Note: the PDK is modified. The flow below ran on IHP SG13G2 with a modified .lib file, in which the cells' delays, pin capacitances and power were randomly rescaled. The results are therefore not those of the original IHP SG13G2. The other PDK files (.lef, .gds, wire RC) are unchanged.

### config.mk
export PLATFORM = ihp-sg13g2
export DESIGN_NAME = cordic_vec_ctrl
export DESIGN_NICKNAME = d
export VERILOG_FILES = /design/src/rtl/cordic_pkg.sv /design/src/rtl/cordic_iter_cnt.sv /design/src/rtl/cordic_vec_ctrl.sv
export SDC_FILE = /design/constraint.sdc
export NUM_CORES = 1
export LEC_CHECK = 0
export BUFFER_PORTS_ARGS = -buffer_cell sg13g2_buf_2
export CAP_MARGIN = 25
export CORE_AREA = 20 20 83 86
export CTS_CLUSTER_DIAMETER = 30
export DETAILED_ROUTE_END_ITERATION = 8
export DIE_AREA = 0 0 103 106
export LIB_FILES = /design/modified/sg13g2_stdcell_typ_1p20V_25C.lib
export PLACE_DENSITY_LB_ADDON = 0.12
export SLEW_MARGIN = 5
export SYNTH_ARGS = -nofsm -noshare
export SYNTH_HDL_FRONTEND = slang
export SYNTH_SLANG_ARGS = --single-unit
### constraint.sdc
create_clock -name clk -period 1.8 [get_ports clk]
set_input_delay 0.18 -clock clk [delete_from_list [all_inputs] [get_ports clk]]
set_output_delay 0.18 -clock clk [all_outputs]
set_load 0.02 [all_outputs]
### src/rtl/cordic_pkg.sv
// Shared definitions for the CORDIC vectoring-mode sequencer: sign-block
// encodings, FSM state type and the default micro-rotation count.
package cordic_pkg;

  localparam logic [1:0] SIGN_POS  = 2'b01;
  localparam logic [1:0] SIGN_NEG  = 2'b11;
  localparam logic [1:0] SIGN_ZERO = 2'b00;

  localparam int ITERATIONS_DEF = 16;

  typedef enum logic [2:0] {
    IDLE  = 3'd0,
    LOAD  = 3'd1,
    CHECK = 3'd2,
    PRE   = 3'd3,
    ITER  = 3'd4,
    DONE  = 3'd5
  } state_t;

  // Only the explicit negative code counts as negative.
  function automatic logic sign_is_neg(input logic [1:0] s);
    return (s == SIGN_NEG);
  endfunction

  // The unused code 2'b10 is folded into zero.
  function automatic logic sign_is_zero(input logic [1:0] s);
    return (s == SIGN_ZERO) || (s == 2'b10);
  endfunction

endpackage

### src/rtl/cordic_iter_cnt.sv
// Micro-rotation index counter: synchronous clear, count enable, and a
// terminal-count flag at ITERATIONS-1. The count saturates there and never
// wraps, so the last index stays visible while the result is presented.
module cordic_iter_cnt #(
  parameter int ITERATIONS = 16,
  parameter int ITER_W     = 4
) (
  input  logic              clk,
  input  logic              rst,
  input  logic              clr,
  input  logic              en,
  output logic [ITER_W-1:0] cnt,
  output logic              tc
);

  localparam logic [ITER_W-1:0] LAST = ITER_W'(ITERATIONS - 1);

  assign tc = (cnt == LAST);

  // Index register: clear wins over enable; saturate at the terminal count.
  always_ff @(posedge clk or posedge rst) begin
    if (rst) begin
      cnt <= '0;
    end else if (clr) begin
      cnt <= '0;
    end else if (en && !tc) begin
      cnt <= cnt + ITER_W'(1);
    end
  end

endmodule

### src/rtl/cordic_vec_ctrl.sv
// Sequencing controller for the CORDIC vectoring-mode datapath.
// Optional feature: define CORDIC_EARLY_EXIT_EN to finish as soon as the
// y sign block reports exactly zero during the micro-rotation phase.
//
// state | meaning
// ------+------------------------------------------------------------
// IDLE  | waiting for start_valid; start_ready high
// LOAD  | ld strobe: datapath captures x, y and clears z
// CHECK | x sign sampled to decide on the 180-degree correction
// PRE   | pre_rot strobe: x=-x, y=-y, z=pi
// ITER  | one micro-rotation per cycle, iter_idx 0..ITERATIONS-1
// DONE  | res_valid held until res_ready
//
// All strobes are registered from the next state, so each appears in the
// cycle the FSM is in the matching state.
module cordic_vec_ctrl
  import cordic_pkg::*;
#(
  parameter int ITERATIONS = ITERATIONS_DEF,
  parameter int ITER_W     = 4
) (
  input  logic              clk,
  input  logic              rst,
  input  logic              start_valid,
  output logic              start_ready,
  input  logic              abort,
  input  logic [1:0]        x_sign,
  input  logic [1:0]        y_sign,
  output logic              ld,
  output logic              pre_rot,
  output logic              iter_en,
  output logic [ITER_W-1:0] iter_idx,
  output logic              dir,
  output logic              busy,
  output logic              res_valid,
  input  logic              res_ready
);

  state_t state;
  state_t state_nxt;
  logic   cnt_clr;
  logic   cnt_en;
  logic   cnt_tc;
  logic   y_exit;

`ifdef CORDIC_EARLY_EXIT_EN
  assign y_exit = sign_is_zero(y_sign);
`else
  assign y_exit = 1'b0;
`endif

  assign start_ready = (state == IDLE);

  cordic_iter_cnt #(
    .ITERATIONS (ITERATIONS),
    .ITER_W     (ITER_W)
  ) u_iter_cnt (
    .clk (clk),
    .rst (rst),
    .clr (cnt_clr),
    .en  (cnt_en),
    .cnt (iter_idx),
    .tc  (cnt_tc)
  );

  // State register.
  always_ff @(posedge clk or posedge rst) begin
    if (rst) begin
      state <= IDLE;
    end else begin
      state <= state_nxt;
    end
  end

  // Next-state decode plus counter control; abort overrides everything
  // except IDLE.
  always_comb begin
    state_nxt = state;
    cnt_clr   = 1'b0;
    cnt_en    = 1'b0;
    case (state)
      IDLE:  if (start_valid) state_nxt = LOAD;
      LOAD:  state_nxt = CHECK;
      CHECK: begin
        cnt_clr   = 1'b1;
        state_nxt = sign_is_neg(x_sign) ? PRE : ITER;
      end
      PRE: begin
        cnt_clr   = 1'b1;
        state_nxt = ITER;
      end
      ITER: begin
        if (cnt_tc || y_exit) begin
          state_nxt = DONE;
        end else begin
          cnt_en = 1'b1;
        end
      end
      DONE:    if (res_ready) state_nxt = IDLE;
      default: state_nxt = IDLE;
    endcase
    if (abort && (state != IDLE)) begin
      state_nxt = IDLE;
      cnt_clr   = 1'b0;
      cnt_en    = 1'b0;
    end
  end

  // Registered Moore outputs; dir samples y_sign one cycle ahead so it lines
  // up with the iter_en cycle it steers.
  always_ff @(posedge clk or posedge rst) begin
    if (rst) begin
      ld        <= 1'b0;
      pre_rot   <= 1'b0;
      iter_en   <= 1'b0;
      dir       <= 1'b0;
      busy      <= 1'b0;
      res_valid <= 1'b0;
    end else begin
      ld        <= (state_nxt == LOAD);
      pre_rot   <= (state_nxt == PRE);
      iter_en   <= (state_nxt == ITER);
      dir       <= (state_nxt == ITER) && !sign_is_neg(y_sign);
      busy      <= (state_nxt != IDLE);
      res_valid <= (state_nxt == DONE);
    end
  end

endmodule

### ihp-sg13g2_excerpts/config.mk
# Some lines of ihp-sg13g2/config.mk
# A value set with ?= is a default, which the design's own settings replace.
export DONT_USE_CELLS += \
sg13g2_lgcp_1 \
sg13g2_sighold \
sg13g2_slgcp_1 \
sg13g2_dfrbp_2
export MIN_ROUTING_LAYER    ?= Metal2
export MAX_ROUTING_LAYER    ?= Metal5
### ihp-sg13g2_excerpts/tech.lef
# Some lines of ihp-sg13g2/lef/sg13g2_tech.lef
LAYER Metal1
  TYPE ROUTING ;
  DIRECTION HORIZONTAL ;
  PITCH 0.42 ;
  WIDTH 0.16 ;
END Metal1
LAYER Metal2
  TYPE ROUTING ;
  DIRECTION VERTICAL ;
  PITCH 0.48 ;
  WIDTH 0.20 ;
END Metal2
LAYER Metal3
  TYPE ROUTING ;
  DIRECTION HORIZONTAL ;
  PITCH 0.42 ;
  WIDTH 0.20 ;
END Metal3
LAYER Metal4
  TYPE ROUTING ;
  DIRECTION VERTICAL ;
  PITCH 0.48 ;
  WIDTH 0.20 ;
END Metal4
LAYER Metal5
  TYPE ROUTING ;
  DIRECTION HORIZONTAL ;
  PITCH 0.42 ;
  WIDTH 0.20 ;
END Metal5
# Some lines of ihp-sg13g2/lef/sg13g2_stdcell.lef
SITE CoreSite
  CLASS CORE ;
  SIZE 0.48 BY 3.78 ;
END CoreSite
### ihp-sg13g2_excerpts/setRC.tcl
# Some lines of ihp-sg13g2/setRC.tcl
# Resistance in kohm and capacitance in pF, per um of wire. Final timing uses extracted values instead.
set_layer_rc -layer Metal2 -resistance 2.53519E-03 -capacitance 1.69121E-04
set_layer_rc -layer Metal3 -resistance 1.54329E-03 -capacitance 1.82832E-04
set_layer_rc -layer Metal4 -resistance 6.31424E-04 -capacitance 1.66454E-04
set_layer_rc -layer Metal5 -resistance 6.84051E-04 -capacitance 8.57431E-05
set_wire_rc -signal -resistance 2.07259E-03 -capacitance 1.73072E-04
set_wire_rc -clock -resistance 2.48603E-03 -capacitance 1.44812E-04
### ihp-sg13g2_excerpts/modified/cells.lib
/* modified .lib (not the original values) */
/* An excerpt, not the whole library; the values are the modified ones that the flow read. Cells:
   for some kinds of gate, the type with the most instances after synthesis of the first run. Some
   cells of the worst setup path after synthesis of the first run are included. Delay tables are
   given for some arcs of that path, cut to the rows and columns near its slews and loads. Of an
   arc's conditions, only those that set its delay on the path are kept. Further tables are
   examples, with their first few index points only. Other cells, attributes and tables are omitted.
   */
/* /design/modified/sg13g2_stdcell_typ_1p20V_25C.lib (modified) */
library (sg13g2_stdcell_typ_1p20V_25C) {
  delay_model : table_lookup;
  capacitive_load_unit (1,pf);
  leakage_power_unit : "1pW";
  time_unit : "1ns";
  voltage_unit : "1V";
  input_threshold_pct_fall : 50;
  input_threshold_pct_rise : 50;
  nom_voltage : 1.2;
  output_threshold_pct_fall : 50;
  output_threshold_pct_rise : 50;
  slew_lower_threshold_pct_fall : 20;
  slew_lower_threshold_pct_rise : 20;
  slew_upper_threshold_pct_fall : 80;
  slew_upper_threshold_pct_rise : 80;
  power_lut_template (POWER_7x7ds1) {
    variable_1 : input_transition_time;
    variable_2 : total_output_net_capacitance;
  }
  lu_table_template (TIMING_DELAY_7x7ds1) {
    variable_1 : input_net_transition;
    variable_2 : total_output_net_capacitance;
  }
  power_lut_template (passive_POWER_7x1ds1) {
    variable_1 : input_transition_time;
  }
  cell (sg13g2_a22oi_1) {
    area : 10.8486;
    cell_leakage_power : 283.285;
    pin (Y) {
      direction : "output";
      function : "!((A1*A2)+(B1*B2))";
      timing () {
        related_pin : "A1";
        timing_sense : negative_unate;
        timing_type : combinational;
        cell_rise (TIMING_DELAY_7x7ds1) {
          index_1 ("0.0186, 0.0966");
          index_2 ("0.001, 0.0234");
          values ( \
            "0.0730017, 0.250493", \
            "0.110738, 0.295456" \
          );
        }
      }
    }
    pin (A1) {
      direction : "input";
      capacitance : 0.00319672;
    }
    pin (A2) {
      direction : "input";
      capacitance : 0.00318856;
    }
    pin (B1) {
      direction : "input";
      capacitance : 0.00312901;
    }
    pin (B2) {
      direction : "input";
      capacitance : 0.00310585;
    }
  }
  cell (sg13g2_and2_1) {
    area : 9.072;
    cell_leakage_power : 266.963;
    pin (X) {
      direction : "output";
      function : "(A*B)";
      timing () {
        related_pin : "A";
        timing_sense : positive_unate;
        timing_type : combinational;
        cell_rise (TIMING_DELAY_7x7ds1) {
          index_1 ("0.0186, 0.0966");
          index_2 ("0.001, 0.0234");
          values ( \
            "0.0855238, 0.174256", \
            "0.127048, 0.217036" \
          );
        }
      }
    }
    pin (A) {
      direction : "input";
      capacitance : 0.00226288;
    }
    pin (B) {
      direction : "input";
      capacitance : 0.00225715;
    }
  }
  cell (sg13g2_buf_4) {
    area : 14.5152;
    cell_leakage_power : 654.467;
    pin (X) {
      direction : "output";
      function : "A";
      timing () {
        related_pin : "A";
        timing_sense : positive_unate;
        timing_type : combinational;
        cell_rise (TIMING_DELAY_7x7ds1) {
          index_1 ("0.0186, 0.0966, 0.174");
          index_2 ("0.001, 0.0936, 0.156");
          values ( \
            "0.127553, 0.26365, 0.342889", \
            "0.202612, 0.340837, 0.419665", \
            "0.255724, 0.398401, 0.476924" \
          );
        }
      }
    }
    pin (A) {
      direction : "input";
      capacitance : 0.00377619;
    }
  }
  cell (sg13g2_dfrbpq_1) {
    area : 48.9888;
    cell_leakage_power : 627.935;
    pin (Q) {
      direction : "output";
      function : "IQ";
      timing () {
        related_pin : "CLK";
        timing_sense : non_unate;
        timing_type : rising_edge;
        cell_rise (TIMING_DELAY_7x7ds1) {
          index_1 ("0.0186, 0.0966");
          index_2 ("0.001, 0.0234, 0.039");
          values ( \
            "0.256352, 0.363352, 0.43439", \
            "0.317968, 0.425911, 0.49714" \
          );
        }
      }
    }
    pin (CLK) {
      direction : "input";
      capacitance : 0.00315744;
      internal_power () {
        rise_power (passive_POWER_7x1ds1) {
          index_1 ("0.0186, 0.0966");
          values ( \
            "0.00740136, 0.00714254" \
          );
        }
      }
    }
    pin (D) {
      direction : "input";
      capacitance : 0.00161837;
    }
    pin (RESET_B) {
      direction : "input";
      capacitance : 0.00579879;
    }
    ff (IQ,IQN) {
      clear : "RESET_B'";
      clocked_on : "CLK";
      next_state : "D";
    }
  }
  cell (sg13g2_inv_1) {
    area : 5.4432;
    cell_leakage_power : 123.486;
    pin (Y) {
      direction : "output";
      function : "!(A)";
      timing () {
        related_pin : "A";
        timing_sense : negative_unate;
        timing_type : combinational;
        cell_rise (TIMING_DELAY_7x7ds1) {
          index_1 ("0.0186, 0.0966");
          index_2 ("0.001, 0.0234, 0.039");
          values ( \
            "0.0331092, 0.136684, 0.206301", \
            "0.0641318, 0.20508, 0.277471" \
          );
        }
      }
    }
    pin (A) {
      direction : "input";
      capacitance : 0.00387106;
    }
  }
  cell (sg13g2_mux2_1) {
    area : 18.144;
    cell_leakage_power : 603.531;
    pin (X) {
      direction : "output";
      function : "(!S*A0)+(S*A1)";
      timing () {
        related_pin : "A0";
        timing_sense : positive_unate;
        timing_type : combinational;
        cell_rise (TIMING_DELAY_7x7ds1) {
          index_1 ("0.0186, 0.0966, 0.174");
          index_2 ("0.001, 0.0234, 0.039");
          values ( \
            "0.12442, 0.235637, 0.305544", \
            "0.180349, 0.29209, 0.362149", \
            "0.218408, 0.331555, 0.40184" \
          );
        }
      }
    }
    pin (A0) {
      direction : "input";
      capacitance : 0.00322544;
    }
    pin (A1) {
      direction : "input";
      capacitance : 0.00334615;
    }
    pin (S) {
      direction : "input";
      capacitance : 0.00585836;
    }
  }
  cell (sg13g2_nand3b_1) {
    area : 12.7008;
    cell_leakage_power : 278.465;
    pin (Y) {
      direction : "output";
      function : "!(!A_N*B*C)";
      timing () {
        related_pin : "B";
        timing_sense : negative_unate;
        timing_type : combinational;
        cell_fall (TIMING_DELAY_7x7ds1) {
          index_1 ("0.174, 0.3294, 0.6408");
          index_2 ("0.001, 0.0234");
          values ( \
            "0.188191, 0.493517", \
            "0.232871, 0.596582", \
            "0.295169, 0.763352" \
          );
        }
      }
      internal_power () {
        related_pin : "C";
        rise_power (POWER_7x7ds1) {
          index_1 ("0.0186, 0.0966");
          index_2 ("0.001, 0.0234");
          values ( \
            "0.00281569, 0.00283528", \
            "0.00258031, 0.00271572" \
          );
        }
      }
    }
    pin (A_N) {
      direction : "input";
      capacitance : 0.00215588;
    }
    pin (B) {
      direction : "input";
      capacitance : 0.0028839;
    }
    pin (C) {
      direction : "input";
      capacitance : 0.00290014;
    }
  }
  cell (sg13g2_nand4_1) {
    area : 10.8864;
    pin (Y) {
      direction : "output";
      function : "!(A*B*C*D)";
      timing () {
        related_pin : "C";
        timing_sense : negative_unate;
        timing_type : combinational;
        cell_fall (TIMING_DELAY_7x7ds1) {
          index_1 ("0.0966, 0.174, 0.3294");
          index_2 ("0.001, 0.0234");
          values ( \
            "0.201293, 0.551236", \
            "0.235705, 0.601286", \
            "0.286535, 0.691183" \
          );
        }
      }
    }
    pin (A) {
      direction : "input";
      capacitance : 0.0027849;
    }
    pin (B) {
      direction : "input";
      capacitance : 0.00292003;
    }
    pin (C) {
      direction : "input";
      capacitance : 0.0029382;
    }
    pin (D) {
      direction : "input";
      capacitance : 0.00290936;
    }
  }
  cell (sg13g2_nor2b_1) {
    area : 9.072;
    cell_leakage_power : 293.081;
    pin (Y) {
      direction : "output";
      function : "!(A+!B_N)";
      timing () {
        related_pin : "A";
        timing_sense : negative_unate;
        timing_type : combinational;
        cell_rise (TIMING_DELAY_7x7ds1) {
          index_1 ("0.0186, 0.0966");
          index_2 ("0.001, 0.0234, 0.039");
          values ( \
            "0.0356752, 0.169769, 0.260839", \
            "0.0588366, 0.205394, 0.296579" \
          );
        }
      }
      internal_power () {
        related_pin : "B_N";
        rise_power (POWER_7x7ds1) {
          index_1 ("0.0186, 0.0966, 0.174");
          index_2 ("0.001, 0.0234");
          values ( \
            "0.00301243, 0.00312791", \
            "0.00294364, 0.00309146", \
            "0.00292062, 0.00305638" \
          );
        }
      }
    }
    pin (A) {
      direction : "input";
      capacitance : 0.00263113;
    }
    pin (B_N) {
      direction : "input";
      capacitance : 0.00203934;
    }
  }
  cell (sg13g2_o21ai_1) {
    area : 9.072;
    cell_leakage_power : 170.964;
    pin (Y) {
      direction : "output";
      function : "!((A1+A2)*B1)";
      timing () {
        related_pin : "B1";
        timing_sense : negative_unate;
        timing_type : combinational;
        when : "(!A1 * A2)";
        cell_rise (TIMING_DELAY_7x7ds1) {
          index_1 ("0.0966, 0.174, 0.3294");
          index_2 ("0.001, 0.0234, 0.039");
          values ( \
            "0.0704887, 0.207631, 0.28296", \
            "0.0881423, 0.258664, 0.340164", \
            "0.113163, 0.340622, 0.439824" \
          );
        }
      }
    }
    pin (A1) {
      direction : "input";
      capacitance : 0.00337155;
    }
    pin (A2) {
      direction : "input";
      capacitance : 0.0033406;
    }
    pin (B1) {
      direction : "input";
      capacitance : 0.00320963;
    }
  }
  cell (sg13g2_or2_1) {
    area : 9.072;
    cell_leakage_power : 140.172;
    pin (X) {
      direction : "output";
      function : "(A+B)";
      timing () {
        related_pin : "A";
        timing_sense : positive_unate;
        timing_type : combinational;
        cell_rise (TIMING_DELAY_7x7ds1) {
          index_1 ("0.0186, 0.0966, 0.174");
          index_2 ("0.001, 0.0234, 0.039");
          values ( \
            "0.0901867, 0.195746, 0.265238", \
            "0.149649, 0.256045, 0.325622", \
            "0.187995, 0.295782, 0.365294" \
          );
        }
      }
    }
    pin (A) {
      direction : "input";
      capacitance : 0.00293781;
    }
    pin (B) {
      direction : "input";
      capacitance : 0.00273357;
    }
  }
}
Results with the modified .lib:
### Cells and area after synthesis of the first run, for the excerpt's cell types

Instances and area:

| cell type | count | area (sq um) |
|---|---|---|
| dfrbpq_1 | 13 | 636.9 |
| nor2b_1 | 9 | 81.6 |
| inv_1 | 5 | 27.2 |
| o21ai_1 | 4 | 36.3 |
| nand3b_1 | 3 | 38.1 |
| nand4_1 | 2 | 21.8 |
| a22oi_1 | 2 | 21.7 |
| and2_1 | 2 | 18.1 |
| mux2_1 | 1 | 18.1 |
| buf_4 | 1 | 14.5 |
| or2_1 | 1 | 9.1 |
| types not in the excerpt (9) | 20 | 181.4 |
| all cells | 63 | 1104.9 |

### Slew, load and delay along the worst setup path after synthesis of the first run

No wires, ideal clock.

| launch | value |
|---|---|
| kind | register to register |
| clock arrival at the launching flip-flop | 0.0000 ns |

Arc by arc:

| cell type | timing arc | edges | input slew (ns) | output load (pF) | arc delay (ns) | arrival at the output (ns) |
|---|---|---|---|---|---|---|
| dfrbpq_1 | CLK -> Q | rise -> rise | 0.0000 | 0.0309 | 0.3826 | 0.3826 |
| nand4_1 | C -> Y | rise -> fall | 0.2184 | 0.0050 | 0.3168 | 0.6994 |
| nand4_1 | C -> Y | fall -> rise | 0.2280 | 0.0098 | 0.2551 | 0.9545 |
| nand3b_1 | B -> Y | rise -> fall | 0.1922 | 0.0031 | 0.2230 | 1.1774 |
| o21ai_1 | B1 -> Y | fall -> rise | 0.1418 | 0.0016 | 0.0850 | 1.2625 |

| end of the path | value |
|---|---|
| arrival | 1.2625 ns |
| data required time | 1.5506 ns |
| setup slack | 0.2881 ns |

Results with the modified .lib:
==> results of run 1 <==
-- kinds of logic (layout without fill, tap and decap cells) --
family / after synthesis / after routing
buf+inv: 6 / 31
flops: 13 / 13
mux: 1 / 1
simple gates: 33 / 33
compound gates: 10 / 10
-- registers in the layout (all words and copies together), names as in the netlist --
signal          count
u_iter_cnt.cnt      4
state               3
res_valid           1
iter_en             1
ld                  1
dir                 1
busy                1
pre_rot             1
-- layer usage --
layer / GRT usage / vias to the layer above / share of wire
Metal1: - / 274 / -
Metal2: 0.07908 / 218 / 0.55
Metal3: 0.04510 / 2 / 0.44
Metal4: 0 / 0 / 0.0047
Metal5: 0 / - / 0
-- layout by cell type, fill, tap and decap left out, types with 2 or more instances in the layout --
cell type        count
sg13g2_a21oi_1       2
sg13g2_a22oi_1       2
sg13g2_and2_1        2
sg13g2_buf_1         2
sg13g2_buf_2        22
sg13g2_dfrbpq_1      9
sg13g2_dfrbpq_2      4
sg13g2_inv_1         5
sg13g2_nand2_1       3
sg13g2_nand3b_1      3
sg13g2_nand4_1       2
sg13g2_nor2_1        7
sg13g2_nor2b_1       9
sg13g2_nor3_1        3
sg13g2_o21ai_1       4
-- power by group --
part	total, mW	internal (mW)	switching (mW)
Clock	0.124	0.0586	0.0648
Combinational	0.232	0.101	0.131
Sequential	0.367	0.325	0.0417
Total	0.722	0.485	0.238
-- synth_stat cells --
cell	number
sg13g2_dfrbpq_1	13
sg13g2_nor2b_1	9
sg13g2_nor2_1	7
sg13g2_inv_1	5
sg13g2_o21ai_1	4
sg13g2_nand2_1	3
sg13g2_nand3b_1	3
sg13g2_nor3_1	3
sg13g2_a21oi_1	2
sg13g2_a22oi_1	2
sg13g2_and2_1	2
sg13g2_nand4_1	2
sg13g2_a21oi_2	1
sg13g2_a221oi_1	1
sg13g2_and4_1	1
sg13g2_buf_4	1
sg13g2_mux2_1	1
sg13g2_nand2b_1	1
sg13g2_nor4_1	1
sg13g2_or2_1	1
-- stage by stage --
step           power, mW  hold WS (ns)  std cells  setup slack (ns)
2_1_floorplan     0.5132        0.2637         63            0.2881
3_3_place_gp      0.6116        0.4686         84            0.1893
3_5_place_dp      0.6073        0.4778         84            0.1696
4_1_cts           0.7285       0.07281         88           0.08080
5_1_grt           0.7796       0.06210         88          0.007117
6_report          0.7224       0.09288         88            0.1327
-- layout make-up --
class                           instances  area (µm²)  share of cell area
Inverter                                5       27.22             0.02016
Timing Repair Buffer                   22       210.5              0.1559
Clock buffer                            4       41.73             0.03091
Multi-Input combinational cell         44       426.4              0.3159
Sequential cell                        13       644.1              0.4772
-- repair_timing --
item | CTS | global route
setup endpoints to repair | 0 | 1
hold buffers | 0 | 0
resized for setup | 0 | 4
-- worst max-delay path, cell delays in order, from the launching register on --
cell and delay [ns]:
sg13g2_dfrbpq_2 0.41, sg13g2_nand4_1 0.32, sg13g2_nand4_1 0.32, sg13g2_nand3b_1 0.25, sg13g2_o21ai_1 0.12
-- worst max-delay path by stage --
stage          cells after the start           endpoint
6_report                           4  u_iter_cnt.cnt[1]
5_1_grt                            4  u_iter_cnt.cnt[1]
4_1_cts                            4  u_iter_cnt.cnt[1]
3_5_place_dp                       4  u_iter_cnt.cnt[1]
3_3_place_gp                       4  u_iter_cnt.cnt[1]
2_1_floorplan                      4  u_iter_cnt.cnt[1]
==> results.txt, run 1 <==
- Area overhead of the layout relative to synthesis: 22.17%
* Sum of negative setup slack: 0 ns
- The min-delay analysis places its worst path in the category in -> reg.
- The worst setup path is of the reg -> reg kind.
- In this run, CTS created clock tree buffers numbering 3.
* Post-DP HPWL: 1679 µm
- Critical path endpoint category: flip-flop
- Total power density per cell area: about 540 nW/µm²
- Port-buffer cells: 19
- Aggregate routed wire length: 2133 µm
- The number of global-route vias before repair is 557.
- Share of synthesized area spent on multiplexers: 0.01642
- Clock-pin slew on the worst setup and hold paths: ~0.15 ns
- Simple-gate share of the synthesized area: 0.2742
* Area of the die: about 11,000 µm²
* Worst min-delay path startpoint: abort
- Post-synthesis sequential area ratio: 0.5764
- Antenna violations before repair: 0
- Measured along the x axis, the die boundary spans roughly 100 µm.
- Ratio of routed vias to standard cells: approximately 5.6
- Across the run, the number of max-cap violations was 0.
- The clock drives 13 sinks.
- Setup repair after global routing left no endpoint under its margin.
- Clock Tree Buf Depth: 2
* Total number of vias: between 400 and 500
- Total of flip-flops plus latches after synthesis: 13
- Maximum vdd drop: between 2 and 3 mV
- Library cell occupying the most area in the post-synthesis netlist: sg13g2_dfrbpq_1
* Worst Tran Pin Value: 0.3656 ns
* Clock period minus final worst setup slack: 1.667 ns
- Number of filler cells placed in the layout: 252
- The run finished with clean final reports.
- Final setup violating endpoints: 0
- Synthesis produced 63 cells.
- DRC violation total after the first TritonRoute iteration: 39
* Yosys warning total: 1
* Cell variety after synth: 20
- The initial utilization of the core area, before any placement, comes to 0.2928.
- The max-fanout violation count came to 0.
* Cell area after placement: 1301 µm²
* Worst reg2reg path depth: 4
- At the end of the flow the core is filled with cells to 0.3577.
- The total overflow left after global routing is 0.
* Count of standard-cell rows: 16
* Largest family of logic cells by synthesized area: simple AND/OR/NAND/NOR gates
- The floorplan step set the die height to 106 µm.
- The congestion estimate from routability-driven global placement came to 0.4790.
* Fraction of final layout cells sized beyond drive strength 1: 0.3295
* Arrival time of data at the critical path endpoint: ~1.8 ns
- The worst register-to-register path begins at u_iter_cnt.cnt[1].
- Across every metal layer, demand over resource in global routing totals 0.02977.
- The worst hold path terminates at state[1].
- Synthesis produced a netlist with a net count of 72.
* H-tree Lvls: 1
- Mean routed wirelength per cell: between 20 and 25 µm
- Pin count of the biggest net entering global routing: 9
- In the final routing, the length of wire on Metal2 measures 1174 µm.
- Detailed-route DRC error count: 0
- The analysis attributes to cell leakage a power of 290.7 nW.
* Upper clock frequency limit: around 600 MHz
- The total area inside the core boundary comes to between 3000 and 4000 µm².
* Final-report hold violation count: 0
- Max Slew Vio Count: 0
- Clock tree from TritonCTS: done
- Tracing the worst setup path back leads to its startpoint at u_iter_cnt.cnt[1].
- Fraction of the mapped netlist area in compound gates: 0.09518
- In this run the count of I/O pins placed on the die edge is 20.
- Cell count of the worst hold path: 2
- Clock skew after layout: ~0.0019 ns
- Worst relative slew slack: 0.8542
- Final antenna-violating net count: 0
* Tap Count: 0
- Period utilisation layout: 0.9263
* Metal3 routed wirelength: 948 µm
* Setup Buffers After CTS: 0
- Synthesized cell area: 1105 µm²
* Wire length of the first global-routing pass: 3456 µm
- The worst register-to-register path ends at u_iter_cnt.cnt[1].
* Startpoint types: flip-flop
* Antenna diodes: 0
* Synth area leaders: sg13g2_dfrbpq_1 58%, sg13g2_nor2b_1 7.4%, sg13g2_nor2_1 4.6%
* Critical path required time: ~1.9 ns
- The first detailed-routing pass took 2 iterations.
* Root buffer cell: sg13g2_buf_2
- Of the post-synthesis cell area, the dominant cell type holds 0.5764.
* Reg2Reg Setup Slack: ~0.13 ns
- Along the worst path, the maximum fanout reaches 5.
- In the detailed route, the total length drawn on Metal4 is 10 µm.
- Net count, final: 98
* Avg Synthesized Cell Area: ~18 µm²
- XOR/XNOR Fraction of Synth Area: 0
* Finished Cell Area: 1350 µm²
- At the later pin of the worst-skew pair, clock insertion delay measures approximately 0.34 ns.
(Power assumes the default switching activity.)
==> inputs of run 2 (changes only) <==
REMOVE_ABC_BUFFERS = 1   (was not set)
Results with the modified .lib:
==> run 2 against run 1 <==
Compared with the run above: first-iteration DRC count fell by 5.1%; sequential share of layout area increased by 0.24 points; power shrank 1.6%; global-route usage down 0.20 points; clock-buffer cell count stayed put; sequential cell count did not move; register-to-register slack hardly changed; final area shrank 1.6%; via count up 1.8%; non-clock buffer count unchanged; largest cell class unchanged.
==> results.txt, run 2 (synthesis results as in run 1) <==
* Outcome: finished clean
- The top cell types in the final layout, fill and taps aside, are 23 x sg13g2_buf_2, 13 x sg13g2_dfrbpq_1, 9 x sg13g2_nor2b_1, 7 x sg13g2_nor2_1, 5 x sg13g2_inv_1.
- Using the TritonRoute via totals, the vias-per-cell ratio works out to 5.716.
- Via count of the first global-routing pass: 541
- Detailed-route DRC error count: 0
- Setup Buffers After CTS: 0
* DRC violation total after the first TritonRoute iteration: 37
- The final-report max-slew violation count was 0.
* Tap Count: 0
* Wire length of the first global-routing pass: 3247 µm
* Clock period minus final worst setup slack: 1.672 ns
- After floorplanning, the core was sized to cover between 3000 and 4000 µm².
* Startpoint types: flip-flop
* Number of buffers inserted during clock tree synthesis: 3
- Across all layers, the routed design uses a little over 500 vias.
- Critical path required time: 1.96 ns
- In this run the worst path has a maximum fanout of 5.
- No sink is reached through more buffers than the 2 on the longest clock path.
* Critical path endpoint category: flip-flop
- TritonCTS built the clock tree.
- Post-DP HPWL: between 1500 and 2000 µm
* Filler-free cell count of the finished design: 88
* Horiz. Die Dim: about 100 µm
- Dpl cells: 83
* Final-report hold violation count: 0
* Post-route core utilization: 0.3519
- In the final layout, flip-flops and latches occupy between 600 and 700 µm².
- Worst reg2reg startpoint: u_iter_cnt.cnt[1]
* Leading registers by flop count: u_iter_cnt.cnt x4, state x3
- Port-buffer cells: 19
- Max-fanout violation count: 0
- Relative to the synthesized area, the layout overhead comes to 20.20%.
* Number of filler cells placed in the layout: 258
* Aggregate routed wire length: ~2100 µm
- Entering global routing, the biggest net connects 9 pins.
- The signal on the critical path passes through nand4_1 > buf_1 > nand3b_1 > and2_1 > a21oi_2.
- Leaving out fill and tap cells, the most frequent cell in the layout is sg13g2_buf_2.
* Max FFs per register: 4
* Total Routing Usage GR: 0.02774
- The clock arrives with 0.01922 ns of skew.
- Clock network latency to the later pin of the worst-skew pair: 0.34 ns
- Effective utilization at floorplan: 0.2928
- In this run the clock root is driven by a sg13g2_buf_2.
- Ranked by flip-flop count, first place goes to u_iter_cnt.cnt.
* Max stage delay on crit path: 0.43 ns
- Area of combinational cells with multiple inputs: 426.4 µm²
* Max-cap violations: 0
* Critical-path top delay cell: sg13g2_dfrbpq_1
- Number of optimization iterations in the first detailed-route pass: 4
- The congestion estimate from routability-driven global placement came to 0.4890.
- STA puts the critical path data arrival time at 1.84 ns.
- After global routing the overflow that remains totals 0.
* Hold WC Path Type: in -> reg
* First element of the critical path: u_iter_cnt.cnt[1]
- For the pin with the worst max-slew slack, the measured transition is slightly below 0.4 ns.
* Number of primary I/O pins: 20
* Worst relative slew slack: 0.8456
* # clock sinks: 13
- The floorplan has 16 rows.
- Dividing total power by cell area gives a power density of 535.2 nW/µm².
- Upper clock frequency limit: 598.2 MHz
- Antenna diodes: 0
- Final setup violating endpoints: 0
* Net count, final: 98
* Post-CTS Resized: 0
* Classification of the worst setup path: reg -> reg
- Leakage: 290.8 nW
- Antenna violations before repair: 0
- In the final layout, the share of cells above drive strength 1 is 0.2841.
- Clock-pin slew on the worst setup and hold paths: 0.16 ns
* H-tree Lvls: 1
- The count of nets left with antenna violations once routing finished came out at 0.
- VDD sags by at most 1.678 mV.
* Reg2Reg Setup Slack: about 0.13 ns
- In this run the vertical extent of the chip is approximately 110 µm.
* Worst min-delay path startpoint: y_sign[0]
- After clock tree synthesis, the flow added hold-fix buffers numbering 0.
* Area of the die: between 10,000 and 15,000 µm²
- Dividing the final minimum period by the clock period gives 0.9287.
* Mean routed wirelength per cell: approximately 23 µm
## run 2: changes by cell type in the layout (fill, tap and decap cells not counted)
cell,change
sg13g2_buf_8,-1
sg13g2_dfrbpq_1,+4
sg13g2_dfrbpq_2,-4
sg13g2_buf_2,+1
## run 2: critical path, delay by kind of cell (launching register included)
family	cells	cell delay, ns
AO/OA/AOI/OAI	1	0.09
buffers and inverters	1	0.23
flip-flops	1	0.43
AND/OR/NAND/NOR	3	0.76
## run 2: layout make-up
class | instances | share of cell area
multi-input cells | 44 | 0.3210
inverters | 5 | 0.02049
repair buffers | 22 | 0.1475
flip-flops and latches | 13 | 0.4795
clock buffers | 4 | 0.03142
## run 2: worst paths after layout
kind / endpoint / cells past startpoint
setup reg to reg: state[0] / 5
min in group asynchronous: ld / 2
hold reg to reg: u_iter_cnt.cnt[3] / 2
hold / removal: dir / 3
setup / recovery: state[0] / 5
max in group asynchronous: state[2] / 3
## run 2: routing by layer
| layer | wire length (µm) | vias to the layer above | share of wire | track usage |
|---|---|---|---|---|
| Metal1 | - | 275 | - | - |
| Metal5 | 0 | - | 0 | 0 |
| Metal3 | 914 | 0 | 0.45 | 0.04345 |
| Metal4 | 0 | 0 | 0 | 0 |
| Metal2 | 1137 | 228 | 0.55 | 0.07172 |
## run 2: report_power, final
| part | internal [mW] | total, mW | switching, mW |
|---|---|---|---|
| registers | 0.322 | 0.363 | 0.0405 |
| clock network | 0.0585 | 0.122 | 0.0634 |
| logic | 0.0976 | 0.226 | 0.128 |
| total | 0.478 | 0.711 | 0.232 |
## run 2: per-stage QoR
stage | setup WS (ns) | setup TNS [ns] | area (µm²) | hold slack, ns | power [mW]
2_1_floorplan | 0.2846 | 0 | 1090 | 0.2637 | 0.5077
3_3_place_gp | 0.1819 | 0 | 1279 | 0.4694 | 0.6101
3_5_place_dp | 0.2082 | 0 | 1279 | 0.4726 | 0.6026
4_1_cts | 0.1355 | 0 | 1321 | 0.06418 | 0.7211
5_1_grt | -0.01187 | -0.01187 | 1328 | 0.04778 | 0.7630
6_report | 0.1283 | 0 | 1328 | 0.07833 | 0.7109
==> inputs of run 3 (changes only) <==
CORE_AREA = 18 18 81 84   (was 20 20 83 86)
DIE_AREA = 0 0 99 102   (was 0 0 103 106)
Results with the modified .lib:
==> run 3 against run 2 <==
Compared with the run above: via count fell by 1.4%; setup slack better by 0.067 ns; highest routed layer is now Metal4; hold slack worse by 0.014 ns; utilization shrank 1.3 points; largest power group unchanged; combinational power is 2% higher; largest cell class unchanged; power grew 0.88%; clock-buffer cell count unchanged; critical path depth down 1; cell count grew 2.3%.
==> results.txt, run 3 (synthesis results as in run 1) <==
- Post-route core utilization: 0.3394
* Hold WC Path Type: in -> reg
- Buffers inserted to repair hold after CTS numbered 0.
- The initial utilization of the core area, before any placement, comes to 0.2756.
* Share of power burned in combinational logic: 0.321
- # clock sinks: 13
- The floorplan step set the die width to 99 µm.
- Post-DP HPWL: 1633 µm
* Reg2Reg Setup Slack: 0.20 ns
- Detailed-route DRC error count: 0
- Counting flops per register, the top entry is u_iter_cnt.cnt.
- In this run the deepest clock path goes through 2 buffers.
- In the routed layout, each cell is associated on average with a via count of 5.511.
- Area overhead of the layout relative to synthesis: 23.15%
* Worst Tran Pin Value: approximately 0.36 ns
- In this run the power density over the cells is 527.0 nW/µm².
* Pint: 0.4833 mW
- For this design the top-level I/O count stands at 20.
- Leading cell type in the layout, fill and taps excluded: sg13g2_buf_2
* Cell count of the worst hold path: 3
- Total Routing Usage GR: 0.03035
- Across the VDD grid, the largest voltage drop is roughly 4 mV.
* Final-report hold violation count: 0
* Pin count of the biggest net entering global routing: 9
- DRC violation total after the first TritonRoute iteration: 25
- Buffers placed on the I/O ports in this run total 19.
- The first global-routing pass estimated 3283 µm of wire.
- Core ar.: 4010 µm²
- Switching share of power: 0.3257
- Number of optimization iterations in the first detailed-route pass: 4
- In the final layout, the share of cells above drive strength 1 is 0.3000.
- Final GP Congestion: 0.4708
- Global routing finished with a remaining overflow of 0.
* Max FFs per register: 4
* Net count, final: 100
* H-tree Lvls: 1
- Metal3 routed wirelength: 1003 µm
* Sw Pwr: 0.2335 mW
- Counting the fill cells in the layout gives 270.
- Capture instance of the worst register-to-register path: u_iter_cnt.cnt[1]
- Measured in cells, the most critical reg-to-reg path has a length of 4.
- Power, Total: 0.7171 mW
* Vert. Die Dim: 102 µm
* Upper clock frequency limit: 623.1 MHz
- The tool flagged a number of max-cap violations equal to 0.
- The detailed router put a total of between 1000 and 1500 µm of wire on Metal2.
- Data on the critical path is required at its endpoint by 1.95 ns.
* Most frequent cells in the layout: 22 x sg13g2_buf_2, 11 x sg13g2_dfrbpq_1, 9 x sg13g2_nor2b_1, 7 x sg13g2_nor2_1, 5 x sg13g2_inv_1
- Via count of the first global-routing pass: 553
- The largest registers in the layout are u_iter_cnt.cnt x4, state x3.
* Clock period minus final worst setup slack: 1.605 ns
- Final antenna-violating net count: 0
- The detailed router placed 496 vias in this run.
* Worst relative slew slack: 0.8576
- RSZ-0062 raised after global routing: false
- After clock tree synthesis, the clock-pin slew on the worst setup and hold paths is 0.15 ns.
- At the worst endpoint, the arrival time is between 1.5 and 2 ns.
* Clock tree from TritonCTS: done
- Critical path endpoint category: flip-flop
- After floorplanning, the core was divided into 17 placement rows.
- The critical path is of the reg -> reg type.
* Max Slew Vio Count: 0
- Worst reg2reg startpoint: state[1]
- Setup violations remaining at the end of the flow were counted as 0.
- Outcome: finished clean
- Sum of negative setup slack: 0 ns
* Antenna violations before repair: 0
* Tap Count: 0
- Worst min-delay path startpoint: y_sign[0]
* Mean routed wirelength per cell: 22.56 µm
- The placed instances occupy a cell area of 1301 µm².
- Buffers inserted during clock tree synthesis total 3.
* Clock network power share: 0.172
- For hold timing, the worst endpoint is dir.
* Leakage: about 320 nW
- Dividing the final minimum period by the clock period gives 0.8916.
- Of the total power, registers draw 0.507.
* Sum of Metal4 wire segment lengths after detailed routing: 6 µm
* Area of the die: 10,100 µm²
* Max-fanout violation count: 0
- Clock network latency to the later pin of the worst-skew pair: 0.35 ns
* Startpoint types: flip-flop
- Finished Cell Area: 1361 µm²
* Antenna diodes: 0
- After detailed routing, the total wire length is 2030 µm.
- Root buffer cell: sg13g2_buf_2
* Largest fanout of any net on the critical path: 8
- The clock arrives with just over 0.01 ns of skew.
==> run 3: metrics by stage <==
step           hold slack, ns  std cells  setup WS (ns)
6_report              0.06446         90         0.1952
5_1_grt               0.04861         90       0.006416
4_1_cts               0.05752         88         0.1652
3_5_place_dp           0.4683         84         0.2289
3_3_place_gp           0.4654         84         0.2417
2_1_floorplan          0.2637         62         0.2846
==> run 3: layout make-up <==
class	instances	area (µm²)	area share
flip-flops and latches	13	640.5	0.4707
multi-input cells	44	426.4	0.3133
repair buffers	24	225.0	0.1653
clock buffers	4	41.73	0.03067
inverters	5	27.22	0.02000
==> run 3: repair_timing <==
| item | CTS | global route |
|---|---|---|
| setup endpoints to repair | 0 | 1 |
| setup buffers | 0 | 2 |
| gates resized for setup | 0 | 2 |
==> run 3: worst max-delay path: stages (launching register included) <==
cell and delay [ns]:
sg13g2_dfrbpq_1 0.47, sg13g2_nor2_1 0.16, sg13g2_nand4_1 0.39, sg13g2_buf_1 0.26, sg13g2_o21ai_1 0.12
==> run 3: power groups by stage <==
| stage | Clock (mW) | Sequential, mW | Combinational, mW |
|---|---|---|---|
| 2_1_floorplan | 0 | 0.392 | 0.116 |
| 3_3_place_gp | 0 | 0.374 | 0.234 |
| 3_5_place_dp | 0 | 0.372 | 0.234 |
| 4_1_cts | 0.128 | 0.364 | 0.235 |
| 5_1_grt | 0.139 | 0.375 | 0.257 |
| 6_report | 0.124 | 0.363 | 0.230 |
==> run 3: how the worst max path moves through the flow <==
stage	start	end	slack [ns]	cells past startpoint
after floorplan	u_iter_cnt.cnt[2]	u_iter_cnt.cnt[1]	0.28	4
after global placement	u_iter_cnt.cnt[1]	u_iter_cnt.cnt[1]	0.24	4
after detailed placement	u_iter_cnt.cnt[1]	u_iter_cnt.cnt[1]	0.23	4
after CTS	u_iter_cnt.cnt[1]	u_iter_cnt.cnt[1]	0.17	4
after global routing	u_iter_cnt.cnt[0]	u_iter_cnt.cnt[1]	0.006	4
final	state[1]	u_iter_cnt.cnt[1]	0.20	4
==> run 3: per-layer routing <==
metal / vias to the layer above / global-route usage / share of wire
Metal1: 280 / - / -
Metal2: 214 / 0.06911 / 0.50
Metal3: 2 / 0.05351 / 0.49
Metal4: 0 / 0 / 0.0030
Metal5: - / 0 / 0
